<file path="config.mk">
export PLATFORM = ihp-sg13g2
export DESIGN_NAME = add_rstation
export DESIGN_NICKNAME = d
export VERILOG_FILES = /design/src/rtl/tomasulo_pkg.sv /design/src/rtl/rs_age_select.sv /design/src/rtl/add_rstation.sv
export SDC_FILE = /design/constraint.sdc
export NUM_CORES = 1
export LEC_CHECK = 0
export BUFFER_PORTS_ARGS = -buffer_cell sg13g2_buf_2
export CELL_PAD_IN_SITES_DETAIL_PLACEMENT = 0
export CELL_PAD_IN_SITES_GLOBAL_PLACEMENT = 2
export CORE_UTILIZATION = 35
export DETAILED_ROUTE_END_ITERATION = 6
export PLACE_DENSITY = 0.88
export SLEW_MARGIN = 20
export SYNTH_ARGS = -nofsm -noshare
export SYNTH_HDL_FRONTEND = slang
export SYNTH_SLANG_ARGS = --single-unit
</file>
<file path="constraint.sdc">
create_clock -name clk1 -period 2.73 [get_ports clk1]
set_input_delay 0.1365 -clock clk1 [delete_from_list [all_inputs] [get_ports clk1]]
set_output_delay 0.1365 -clock clk1 [all_outputs]
set_load 0.05 [all_outputs]
</file>
<file path="src/rtl/tomasulo_pkg.sv">
// Shared Tomasulo definitions: function codes, datapath widths and the
// reservation-station entry layout used by the add/sub station.
package tomasulo_pkg;

    localparam int DW    = 16;
    localparam int TW    = 3;
    localparam int AGE_W = 2;

    localparam logic [3:0] FUNC_ADD = 4'b0000;
    localparam logic [3:0] FUNC_SUB = 4'b0001;
    localparam logic [3:0] FUNC_MUL = 4'b0010;
    localparam logic [3:0] FUNC_DIV = 4'b0011;

    typedef struct packed {
        logic             busy;
        logic [3:0]       func;
        logic [TW-1:0]    dest;
        logic [DW-1:0]    vj;
        logic [DW-1:0]    vk;
        logic [TW-1:0]    qj;
        logic [TW-1:0]    qk;
        logic             qj_busy;
        logic             qk_busy;
        logic [AGE_W-1:0] age;
    } rs_entry_t;

    function automatic logic is_addsub_func(input logic [3:0] f);
        return (f == FUNC_ADD) || (f == FUNC_SUB);
    endfunction

endpackage

</file>
<file path="src/rtl/rs_age_select.sv">
// Oldest-ready picker: grants the ready entry with the smallest age.
// Purely combinational; ages of ready entries are assumed unique.
module rs_age_select
    import tomasulo_pkg::*;
#(
    parameter int N  = 3,
    parameter int AW = AGE_W,
    parameter int IW = (N > 1) ? $clog2(N) : 1
) (
    input  logic [N-1:0]         ready,
    input  logic [N-1:0][AW-1:0] age,
    output logic [N-1:0]         grant,
    output logic [IW-1:0]        sel_idx,
    output logic                 any_ready
);

    logic [AW-1:0] best_age;

    always_comb begin
        grant     = '0;
        sel_idx   = '0;
        any_ready = 1'b0;
        best_age  = '0;
        for (int i = 0; i < N; i++) begin
            if (ready[i] && (!any_ready || (age[i] < best_age))) begin
                any_ready  = 1'b1;
                best_age   = age[i];
                grant      = '0;
                grant[i]   = 1'b1;
                sel_idx    = IW'(i);
            end
        end
    end

endmodule

</file>
<file path="src/rtl/add_rstation.sv">
// Add/sub reservation station: allocates renamed instructions, captures CDB
// results, and offers the oldest fully-ready entry to the adder.
module add_rstation
    import tomasulo_pkg::*;
#(
    parameter int DEPTH = 3,
    parameter int DW    = 16,
    parameter int TW    = 3
) (
    input  logic                       clk1,
    input  logic                       rst,
    input  logic                       alloc_valid,
    output logic                       alloc_ready,
    input  logic [3:0]                 alloc_func,
    input  logic [TW-1:0]              alloc_dest,
    input  logic [DW-1:0]              alloc_vj,
    input  logic [DW-1:0]              alloc_vk,
    input  logic [TW-1:0]              alloc_qj,
    input  logic [TW-1:0]              alloc_qk,
    input  logic                       alloc_qj_busy,
    input  logic                       alloc_qk_busy,
    input  logic                       cdb_valid,
    input  logic [TW-1:0]              cdb_tag,
    input  logic [DW-1:0]              cdb_data,
    output logic                       disp_valid,
    input  logic                       disp_ready,
    output logic [3:0]                 disp_func,
    output logic [DW-1:0]              disp_a,
    output logic [DW-1:0]              disp_b,
    output logic [TW-1:0]              disp_dest,
    input  logic                       flush,
    output logic [$clog2(DEPTH+1)-1:0] occupancy
);

    localparam int OW = $clog2(DEPTH + 1);
    localparam int IW = (DEPTH > 1) ? $clog2(DEPTH) : 1;

    rs_entry_t [DEPTH-1:0]            entry_q, entry_d;
    logic [OW-1:0]                    occupancy_q, occupancy_d;
    logic [DEPTH-1:0]                 ready_vec, grant, free_oh;
    logic [DEPTH-1:0][AGE_W-1:0]      age_vec;
    logic [IW-1:0]                    sel_idx;
    logic                             any_ready, free_found;
    logic                             alloc_fire, disp_fire;
    logic [AGE_W-1:0]                 leave_age;
    rs_entry_t                        new_entry;

    always_comb begin
        ready_vec  = '0;
        age_vec    = '0;
        free_oh    = '0;
        free_found = 1'b0;
        for (int i = 0; i < DEPTH; i++) begin
            ready_vec[i] = entry_q[i].busy && !entry_q[i].qj_busy && !entry_q[i].qk_busy;
            age_vec[i]   = entry_q[i].age;
            if (!entry_q[i].busy && !free_found) begin
                free_oh[i] = 1'b1;
                free_found = 1'b1;
            end
        end
    end

    rs_age_select #(.N(DEPTH), .AW(AGE_W), .IW(IW)) u_select (
        .ready     (ready_vec),
        .age       (age_vec),
        .grant     (grant),
        .sel_idx   (sel_idx),
        .any_ready (any_ready)
    );

    // Outputs come only from registered state, so a fresh wakeup or
    // allocation never becomes visible in the same cycle.
    always_comb begin
        alloc_ready = (occupancy_q != OW'(DEPTH));
        disp_valid  = any_ready;
        disp_func   = any_ready ? entry_q[sel_idx].func : '0;
        disp_a      = any_ready ? entry_q[sel_idx].vj   : '0;
        disp_b      = any_ready ? entry_q[sel_idx].vk   : '0;
        disp_dest   = any_ready ? entry_q[sel_idx].dest : '0;
        leave_age   = entry_q[sel_idx].age;
        occupancy   = occupancy_q;
        disp_fire   = any_ready && disp_ready;
        alloc_fire  = alloc_valid && alloc_ready && is_addsub_func(alloc_func);
    end

    always_comb begin
        new_entry         = '0;
        new_entry.busy    = 1'b1;
        new_entry.func    = alloc_func;
        new_entry.dest    = alloc_dest;
        new_entry.vj      = alloc_vj;
        new_entry.vk      = alloc_vk;
        new_entry.qj      = alloc_qj;
        new_entry.qk      = alloc_qk;
        new_entry.qj_busy = alloc_qj_busy;
        new_entry.qk_busy = alloc_qk_busy;
        new_entry.age     = AGE_W'(occupancy_q - OW'(disp_fire));
        if (alloc_qj_busy && cdb_valid && (cdb_tag == alloc_qj)) begin
            new_entry.vj      = cdb_data;
            new_entry.qj_busy = 1'b0;
        end
        if (alloc_qk_busy && cdb_valid && (cdb_tag == alloc_qk)) begin
            new_entry.vk      = cdb_data;
            new_entry.qk_busy = 1'b0;
        end
    end

    always_comb begin
        entry_d = entry_q;
        for (int i = 0; i < DEPTH; i++) begin
            if (entry_q[i].busy) begin
                if (cdb_valid && entry_q[i].qj_busy && (entry_q[i].qj == cdb_tag)) begin
                    entry_d[i].vj      = cdb_data;
                    entry_d[i].qj_busy = 1'b0;
                end
                if (cdb_valid && entry_q[i].qk_busy && (entry_q[i].qk == cdb_tag)) begin
                    entry_d[i].vk      = cdb_data;
                    entry_d[i].qk_busy = 1'b0;
                end
                if (disp_fire && (entry_q[i].age > leave_age)) begin
                    entry_d[i].age = entry_q[i].age - AGE_W'(1);
                end
                if (disp_fire && grant[i]) begin
                    entry_d[i].busy = 1'b0;
                end
            end
            if (alloc_fire && free_oh[i]) begin
                entry_d[i] = new_entry;
            end
            if (flush) begin
                entry_d[i].busy = 1'b0;
            end
        end
        if (flush) begin
            occupancy_d = '0;
        end else begin
            occupancy_d = occupancy_q + OW'(alloc_fire) - OW'(disp_fire);
        end
    end

    always_ff @(posedge clk1 or posedge rst) begin
        if (rst) begin
            entry_q     <= '0;
            occupancy_q <= '0;
        end else begin
            entry_q     <= entry_d;
            occupancy_q <= occupancy_d;
        end
    end

endmodule
</file>
<file path="ihp-sg13g2_excerpts/config.mk">
# Some lines of ihp-sg13g2/config.mk
# A value set with ?= is a default, which the design's own settings replace.
export DONT_USE_CELLS += \
sg13g2_lgcp_1 \
sg13g2_sighold \
sg13g2_slgcp_1 \
sg13g2_dfrbp_2
export MIN_ROUTING_LAYER    ?= Metal2
export MAX_ROUTING_LAYER    ?= Metal5
</file>
<file path="ihp-sg13g2_excerpts/tech.lef">
# Some lines of ihp-sg13g2/lef/sg13g2_tech.lef
LAYER Metal1
  TYPE ROUTING ;
  DIRECTION HORIZONTAL ;
  PITCH 0.42 ;
  WIDTH 0.16 ;
END Metal1
LAYER Metal2
  TYPE ROUTING ;
  DIRECTION VERTICAL ;
  PITCH 0.48 ;
  WIDTH 0.20 ;
END Metal2
LAYER Metal3
  TYPE ROUTING ;
  DIRECTION HORIZONTAL ;
  PITCH 0.42 ;
  WIDTH 0.20 ;
END Metal3
LAYER Metal4
  TYPE ROUTING ;
  DIRECTION VERTICAL ;
  PITCH 0.48 ;
  WIDTH 0.20 ;
END Metal4
LAYER Metal5
  TYPE ROUTING ;
  DIRECTION HORIZONTAL ;
  PITCH 0.42 ;
  WIDTH 0.20 ;
END Metal5
# Some lines of ihp-sg13g2/lef/sg13g2_stdcell.lef
SITE CoreSite
  CLASS CORE ;
  SIZE 0.48 BY 3.78 ;
END CoreSite
</file>
<file path="ihp-sg13g2_excerpts/setRC.tcl">
# Some lines of ihp-sg13g2/setRC.tcl
# kohm/um and pF/um, for estimates until the routed wires are extracted.
set_layer_rc -layer Metal2 -resistance 2.53519E-03 -capacitance 1.69121E-04
set_layer_rc -layer Metal3 -resistance 1.54329E-03 -capacitance 1.82832E-04
set_layer_rc -layer Metal4 -resistance 6.31424E-04 -capacitance 1.66454E-04
set_layer_rc -layer Metal5 -resistance 6.84051E-04 -capacitance 8.57431E-05
set_wire_rc -signal -resistance 2.07259E-03 -capacitance 1.73072E-04
set_wire_rc -clock -resistance 2.48603E-03 -capacitance 1.44812E-04
</file>
<file path="ihp-sg13g2_excerpts/cells.lib">
/* Parts of the Liberty data used for synthesis and timing (excerpt, values as in the source). It
   holds, for a selection of cell families, the type with the most instances after synthesis. Some
   cells of the worst setup path after layout are included. Delay tables are given for some arcs of
   that path. Of an arc's conditions, only those that set its delay on the path are kept. Everything
   else is left out. */
/* ihp-sg13g2/lib/sg13g2_stdcell_typ_1p20V_25C.lib */
library (sg13g2_stdcell_typ_1p20V_25C) {
  delay_model : table_lookup;
  capacitive_load_unit (1,pf);
  leakage_power_unit : "1pW";
  time_unit : "1ns";
  voltage_unit : "1V";
  nom_temperature : 25;
  nom_voltage : 1.2;
  operating_conditions (sg13g2_stdcell_typ_1p20V_25C) {
    process : 1;
    temperature : 25;
    voltage : 1.2;
  }
  lu_table_template (TIMING_DELAY_7x7ds1) {
    variable_1 : input_net_transition;
    variable_2 : total_output_net_capacitance;
  }
  cell (sg13g2_a21oi_1) {
    area : 9.072;
    cell_leakage_power : 114.477;
    pin (Y) {
      direction : "output";
      function : "!((A1*A2)+B1)";
    }
    pin (A1) {
      direction : "input";
      capacitance : 0.00301392;
    }
    pin (A2) {
      direction : "input";
      capacitance : 0.00304949;
    }
    pin (B1) {
      direction : "input";
      capacitance : 0.00287829;
    }
  }
  cell (sg13g2_a22oi_1) {
    area : 10.8486;
    pin (Y) {
      direction : "output";
      function : "!((A1*A2)+(B1*B2))";
      timing () {
        related_pin : "A2";
        timing_sense : negative_unate;
        timing_type : combinational;
        when : "(A1 * B1)";
        cell_fall (TIMING_DELAY_7x7ds1) {
          index_1 ("0.0186, 0.0966, 0.174, 0.3294, 0.6408, 1.263, 2.5074");
          index_2 ("0.001, 0.0234, 0.039, 0.0648, 0.108, 0.18, 0.3");
          values ( \
            "0.0483823, 0.143352, 0.207556, 0.313234, 0.489833, 0.783476, 1.27286", \
            "0.0785711, 0.180684, 0.24529, 0.35105, 0.527692, 0.821877, 1.31111", \
            "0.0991092, 0.213344, 0.280313, 0.387183, 0.563914, 0.857796, 1.34772", \
            "0.128457, 0.267354, 0.341973, 0.455268, 0.635353, 0.929886, 1.41931", \
            "0.169431, 0.35269, 0.443231, 0.572798, 0.768603, 1.07312, 1.56514", \
            "0.22376, 0.479604, 0.596449, 0.759849, 0.99071, 1.33081, 1.84813", \
            "0.296955, 0.653392, 0.818748, 1.03711, 1.3335, 1.7479, 2.33821" \
          );
        }
      }
    }
    pin (A1) {
      direction : "input";
      capacitance : 0.00310361;
    }
    pin (A2) {
      direction : "input";
      capacitance : 0.00309569;
    }
    pin (B1) {
      direction : "input";
      capacitance : 0.00303787;
    }
    pin (B2) {
      direction : "input";
      capacitance : 0.00301539;
    }
  }
  cell (sg13g2_buf_2) {
    area : 9.072;
    pin (X) {
      direction : "output";
      function : "A";
      timing () {
        related_pin : "A";
        timing_sense : positive_unate;
        timing_type : combinational;
        cell_rise (TIMING_DELAY_7x7ds1) {
          index_1 ("0.0186, 0.0966, 0.174, 0.3294, 0.6408, 1.263, 2.5074");
          index_2 ("0.001, 0.0468, 0.078, 0.1296, 0.216, 0.36, 0.6");
          values ( \
            "0.0560683, 0.126202, 0.169967, 0.241918, 0.362315, 0.562233, 0.895548", \
            "0.0935084, 0.164723, 0.20844, 0.280341, 0.400506, 0.601202, 0.934418", \
            "0.117733, 0.190429, 0.234213, 0.306203, 0.42641, 0.626761, 0.960431", \
            "0.152792, 0.229717, 0.272788, 0.344359, 0.46425, 0.664215, 0.997503", \
            "0.200937, 0.287749, 0.330368, 0.401223, 0.520785, 0.719891, 1.05289", \
            "0.26609, 0.368462, 0.411913, 0.48229, 0.601108, 0.800279, 1.13212", \
            "0.354724, 0.48041, 0.528316, 0.600564, 0.719995, 0.917843, 1.24889" \
          );
        }
      }
    }
    pin (A) {
      direction : "input";
      capacitance : 0.00261926;
    }
  }
  cell (sg13g2_dfrbpq_1) {
    area : 48.9888;
    cell_leakage_power : 510.516;
    pin (Q) {
      direction : "output";
      function : "IQ";
      timing () {
        related_pin : "CLK";
        timing_sense : non_unate;
        timing_type : rising_edge;
        cell_rise (TIMING_DELAY_7x7ds1) {
          index_1 ("0.0186, 0.0966, 0.174, 0.3294, 0.6408, 1.263, 2.5074");
          index_2 ("0.001, 0.0234, 0.039, 0.0648, 0.108, 0.18, 0.3");
          values ( \
            "0.156312, 0.221556, 0.264872, 0.336742, 0.456284, 0.655461, 0.98727", \
            "0.193883, 0.259702, 0.303134, 0.374646, 0.494267, 0.693571, 1.02603", \
            "0.219552, 0.28525, 0.328671, 0.400172, 0.519756, 0.718981, 1.05283", \
            "0.258003, 0.323679, 0.367198, 0.438686, 0.558207, 0.75734, 1.0894", \
            "0.313349, 0.378983, 0.422406, 0.494019, 0.613563, 0.812697, 1.14462", \
            "0.389671, 0.455303, 0.498808, 0.570266, 0.689911, 0.889149, 1.22102", \
            "0.492522, 0.55849, 0.601935, 0.673454, 0.793027, 0.992345, 1.32417" \
          );
        }
      }
    }
    pin (CLK) {
      direction : "input";
      capacitance : 0.00276968;
    }
    pin (D) {
      direction : "input";
      capacitance : 0.00141962;
    }
    pin (RESET_B) {
      direction : "input";
      capacitance : 0.00508666;
    }
    ff (IQ,IQN) {
      clear : "RESET_B'";
      clocked_on : "CLK";
      next_state : "D";
    }
  }
  cell (sg13g2_o21ai_1) {
    area : 9.072;
    cell_leakage_power : 126.64;
    pin (Y) {
      direction : "output";
      function : "!((A1+A2)*B1)";
    }
    pin (A1) {
      direction : "input";
      capacitance : 0.00337155;
    }
    pin (A2) {
      direction : "input";
      capacitance : 0.0033406;
    }
    pin (B1) {
      direction : "input";
      capacitance : 0.00320963;
    }
  }
}
</file>
; ---- The excerpt's cells in the synthesized netlist
[synth_cell_usage]
columns = cell_type, n, total_area_um2
row1 = dfrbpq_1, 152, 7446.3
row2 = o21ai_1, 126, 1143.1
row3 = a21oi_1, 108, 979.8
row4 = buf_2, 32, 290.3
row5 = a22oi_1, 8, 86.8
row6 = other types (28), 536, 5211.0
row7 = total, 962, 15157.2

; ---- Cell delays on the worst setup path of the routed design
; Loads are pin plus wire capacitance. Wire resistance can move a delay away from a plain table lookup.
[layout_path_start]
kind = flip-flop to output port
launch_clk_at_ns = 0.3721
[layout_path_arcs]
columns = cell_type, pins, edge_in_out, wire_delay_in_ns, input_slew_ns, output_load_pF, cell_delay_ns, t_out_ns
row1 = dfrbpq_1, CLK to Q, rise to rise, 0.0000, 0.0279, 0.0182, 0.2109, 0.5830
row2 = nor2b_1, B_N to Y, rise to rise, 0.0001, 0.0817, 0.0302, 0.2694, 0.8525
row3 = and3_1, C to X, rise to rise, 0.0006, 0.2596, 0.0050, 0.1844, 1.0374
row4 = a22oi_1, A2 to Y, rise to fall, 0.0000, 0.0423, 0.0113, 0.1021, 1.1396
row5 = a221oi_1, B1 to Y, fall to rise, 0.0001, 0.1064, 0.0171, 0.2720, 1.4116
row6 = buf_2, A to X, rise to rise, 0.0002, 0.2719, 0.0599, 0.2324, 1.6442
row7 = buf_1, A to X, rise to rise, 0.0020, 0.1302, 0.0354, 0.1916, 1.8379
row8 = buf_1, A to X, rise to rise, 0.0005, 0.1499, 0.0424, 0.2168, 2.0552
row9 = o21ai_1, A1 to Y, rise to fall, 0.0003, 0.1782, 0.0050, 0.1114, 2.1670
row10 = buf_2, A to X, fall to fall, 0.0000, 0.0652, 0.0524, 0.1509, 2.3179
[layout_capture]
t_arrival_ns = 2.3185
t_required_ns = 2.5935
slack_ns = 0.2750

==> summary.txt <==
Top Usage Layer GRT: Metal2
Crit path arrival time: 2.32 ns
largest net degree at the start of global routing: 17
P&R area growth vs syn: 25.7%
clock share of power: 39.4%
Flop pwr share: 51.8%
most frequent cells in the layout: 152 x dfrbpq_1, 126 x o21ai_1, 117 x buf_2
Reg2Reg Depth: 9
WP data required: 2.59 ns
Hold Crit Class: in -> reg
combinational power share: 8.9%
Slew @ Worst Pin: 0.597 ns
hold path cells: 3
Post-CTS Resized: 0
Synth Net Count: 1,034
initial core utilization: 35.7%
Synth warnings: 1
Routed wire per std cell: 31.3 um
Final Hold Vio Count: 0
Max IR drop VDD: 5820 uV
Fin Setup TNS: 0 ns
CTS tree: built
register area share after synthesis: 49.1%
placed cells: 1,115
Worst Hold Path EP: entry_q[12]$_DFFE_PP0P_
grt total ovfl: 0
multi-input gate area in the final layout: 6450 um2
H-tree levels: 5
clock transition at the registers of the reported paths: 0.03 ns
switching share of power: 17.5%
Core Region: 42,400 um2
GR Layer Usage Metal2: 20.7%
Seq cells post-synth: 152
share of layout cells above drive strength 1: 14.8%
initial antenna violation count: 0
final setup violation count: 0
Routed Antenna Nets: 0
mapped cell area: 15,200 um2
Startpoint Class: flop
launching point of the worst reg2reg path: occupancy[0]$_DFF_PP0_
leading area contributor after synthesis: dfrbpq_1
fmax: 407 MHz
routing usage on Metal4: 0.575%
clock latency on the worst-skew pair: 0.37 ns
critical path class: reg -> out
Initial DRC Count: 396
first-pass detailed-route iteration total: 4
commonest non-fill, non-tap cell in the layout: dfrbpq_1
number of library cell types mapped by synthesis: 33
vias per cell: 6.26
DIE WIDTH: 243 um
Tap Cells: 0
Synth top area share: 49.1%
GR Layer Usage Metal3: 14.4%
vias in the first global route: 8,306
outcome: finished, violations left
Max Root-Sink Buffers: 3
RePlAce Congestion: 0.513
clock skew: 0.0100 ns
post-layout min period: 2.45 ns
first-pass GRT wire length: 59.0 mm
Root Driver: buf_8
endpoint type of the worst setup path: output port
via count: 7,801
Min-Delay Startpoint: cdb_data[2]
internal cell power: 5320 uW
Rows: 54
top cells by area, synth: dfrbpq_1 49%, o21ai_1 7.5%, a21oi_1 6.5%, mux2_1 4.3%, nand2b_1 4.2%
failing checks: max-fanout violations
Max Cap Viol: 0
Die Y: 243 um
DP HPWL: 29.8 mm
Filler cells: 2,582
clock sink total: 152
reg2reg end: entry_q[10]$_DFFE_PP0P_
Register Area: 7450 um2
Num CTS Buffers: 49
port bufs: 114
Tcrit/Tclk final: 89.9%
Die ar.: 59,100 um2
Crit Path Max Fanout: 8
total net switching power: 1130 uW
Lkg Pwr: 1.59 uW
# DRC: 0
count of final max-slew check failures: 0
main flop type after synthesis: dfrbpq_1
Antenna diodes: 0
fin cells: 1,246
Avg Cell Area, Syn: 15.8 um2
RSZ-0062 raised after global routing: false
R2R Setup Slk: 0.34 ns
Post-Route WL: 39.0 mm
max-fanout violation count: 1
Nets: 1,312
Total GRT Usage: 8.77%
num ports: 115
post-layout util: 44.9%
Slew HR: 76.2%
Power Density: 338 nW/um2
Cells after Synth: 962
[synth_stat cells, types with 8 or more instances]
master / n
inv_1: 96
nor2_1: 59
xnor2_1: 9
a221oi_1: 36
buf_2: 32
nand2b_1: 70
nor3_1: 36
mux2_1: 36
and2_1: 18
xor2_1: 19
dfrbpq_1: 152
nand2_1: 53
o21ai_1: 126
nor2b_1: 8
and3_1: 8
a22oi_1: 8
nand4_1: 9
nand3_1: 14
a21oi_1: 108
buf_1: 22
buf_4: 15
[registers in the layout, summed over array words and instances, names as in the netlist]
register,cells
entry_q,144
age_vec,6
occupancy,2
[worst max-delay path: stages (launching register included)]
cell,delay [ns]
dfrbpq_1,0.21
nor2b_1,0.27
and3_1,0.18
a22oi_1,0.10
a221oi_1,0.27
buf_2,0.23
buf_1,0.19
buf_1,0.22
o21ai_1,0.11
buf_2,0.15
[per-stage QoR]
step	worst slack [ns]	hold WS, ns	power, uW	instance area, um2
finish	0.275	0.0215	6450	19000
detailed placement	0.593	0.264	3790	16300
CTS	0.275	0.000654	6460	19000
floorplan	1.01	0.189	3640	15200
global placement	0.584	0.263	3780	16300
global route	0.0806	0.00269	6630	19000
[metal layers]
metal   routed length (um)  share of wire, %
Metal2               19900                51
Metal3               17700                45
Metal4                1320               3.4
Metal5                  25             0.064
[logic make-up (layout without fill, tap and decap cells)]
| family | after synthesis | in the layout | synth area share (%) |
|---|---|---|---|
| simple gates | 297 | 297 | 17.2 |
| flops | 152 | 152 | 49.1 |
| xor+xnor | 28 | 28 | 2.68 |
| compound gates | 282 | 282 | 18.4 |
| mux | 36 | 36 | 4.31 |
| buf+inv | 167 | 451 | 8.31 |
[area by class of cell]
cell class	instances	area share, %
multi-input combinational	643	33.9
inverter	96	2.75
sequential	152	39.1
clock inverter	8	0.229
clock buffer	49	7.90
timing repair buffer	298	16.2
[power groups by stage]
stage | combinational [uW] | clock (uW) | sequential [uW]
finish | 573 | 2540 | 3340
global route | 626 | 2650 | 3350
CTS | 567 | 2550 | 3340
detailed placement | 432 | 0 | 3360
global placement | 428 | 0 | 3350
floorplan | 291 | 0 | 3350
[worst max-delay path by stage]
stage / start / end / cells after the start
after floorplan: occupancy[0]$_DFF_PP0_ / entry_q[54]$_DFFE_PP0P_ / 10
after global placement: occupancy[0]$_DFF_PP0_ / entry_q[86]$_DFFE_PP0P_ / 7
after detailed placement: occupancy[0]$_DFF_PP0_ / entry_q[88]$_DFFE_PP0P_ / 7
after CTS: entry_q[49]$_DFF_PP0_ / disp_b[12] / 9
after global routing: entry_q[49]$_DFF_PP0_ / disp_a[12] / 9
final: entry_q[49]$_DFF_PP0_ / disp_b[12] / 9
[timing repair]
item	in CTS	in global routing
hold buffers	74	0
setup buffers	0	0
hold endpoints to repair	129	0
Note: power is estimated with default switching activity, not from simulation.
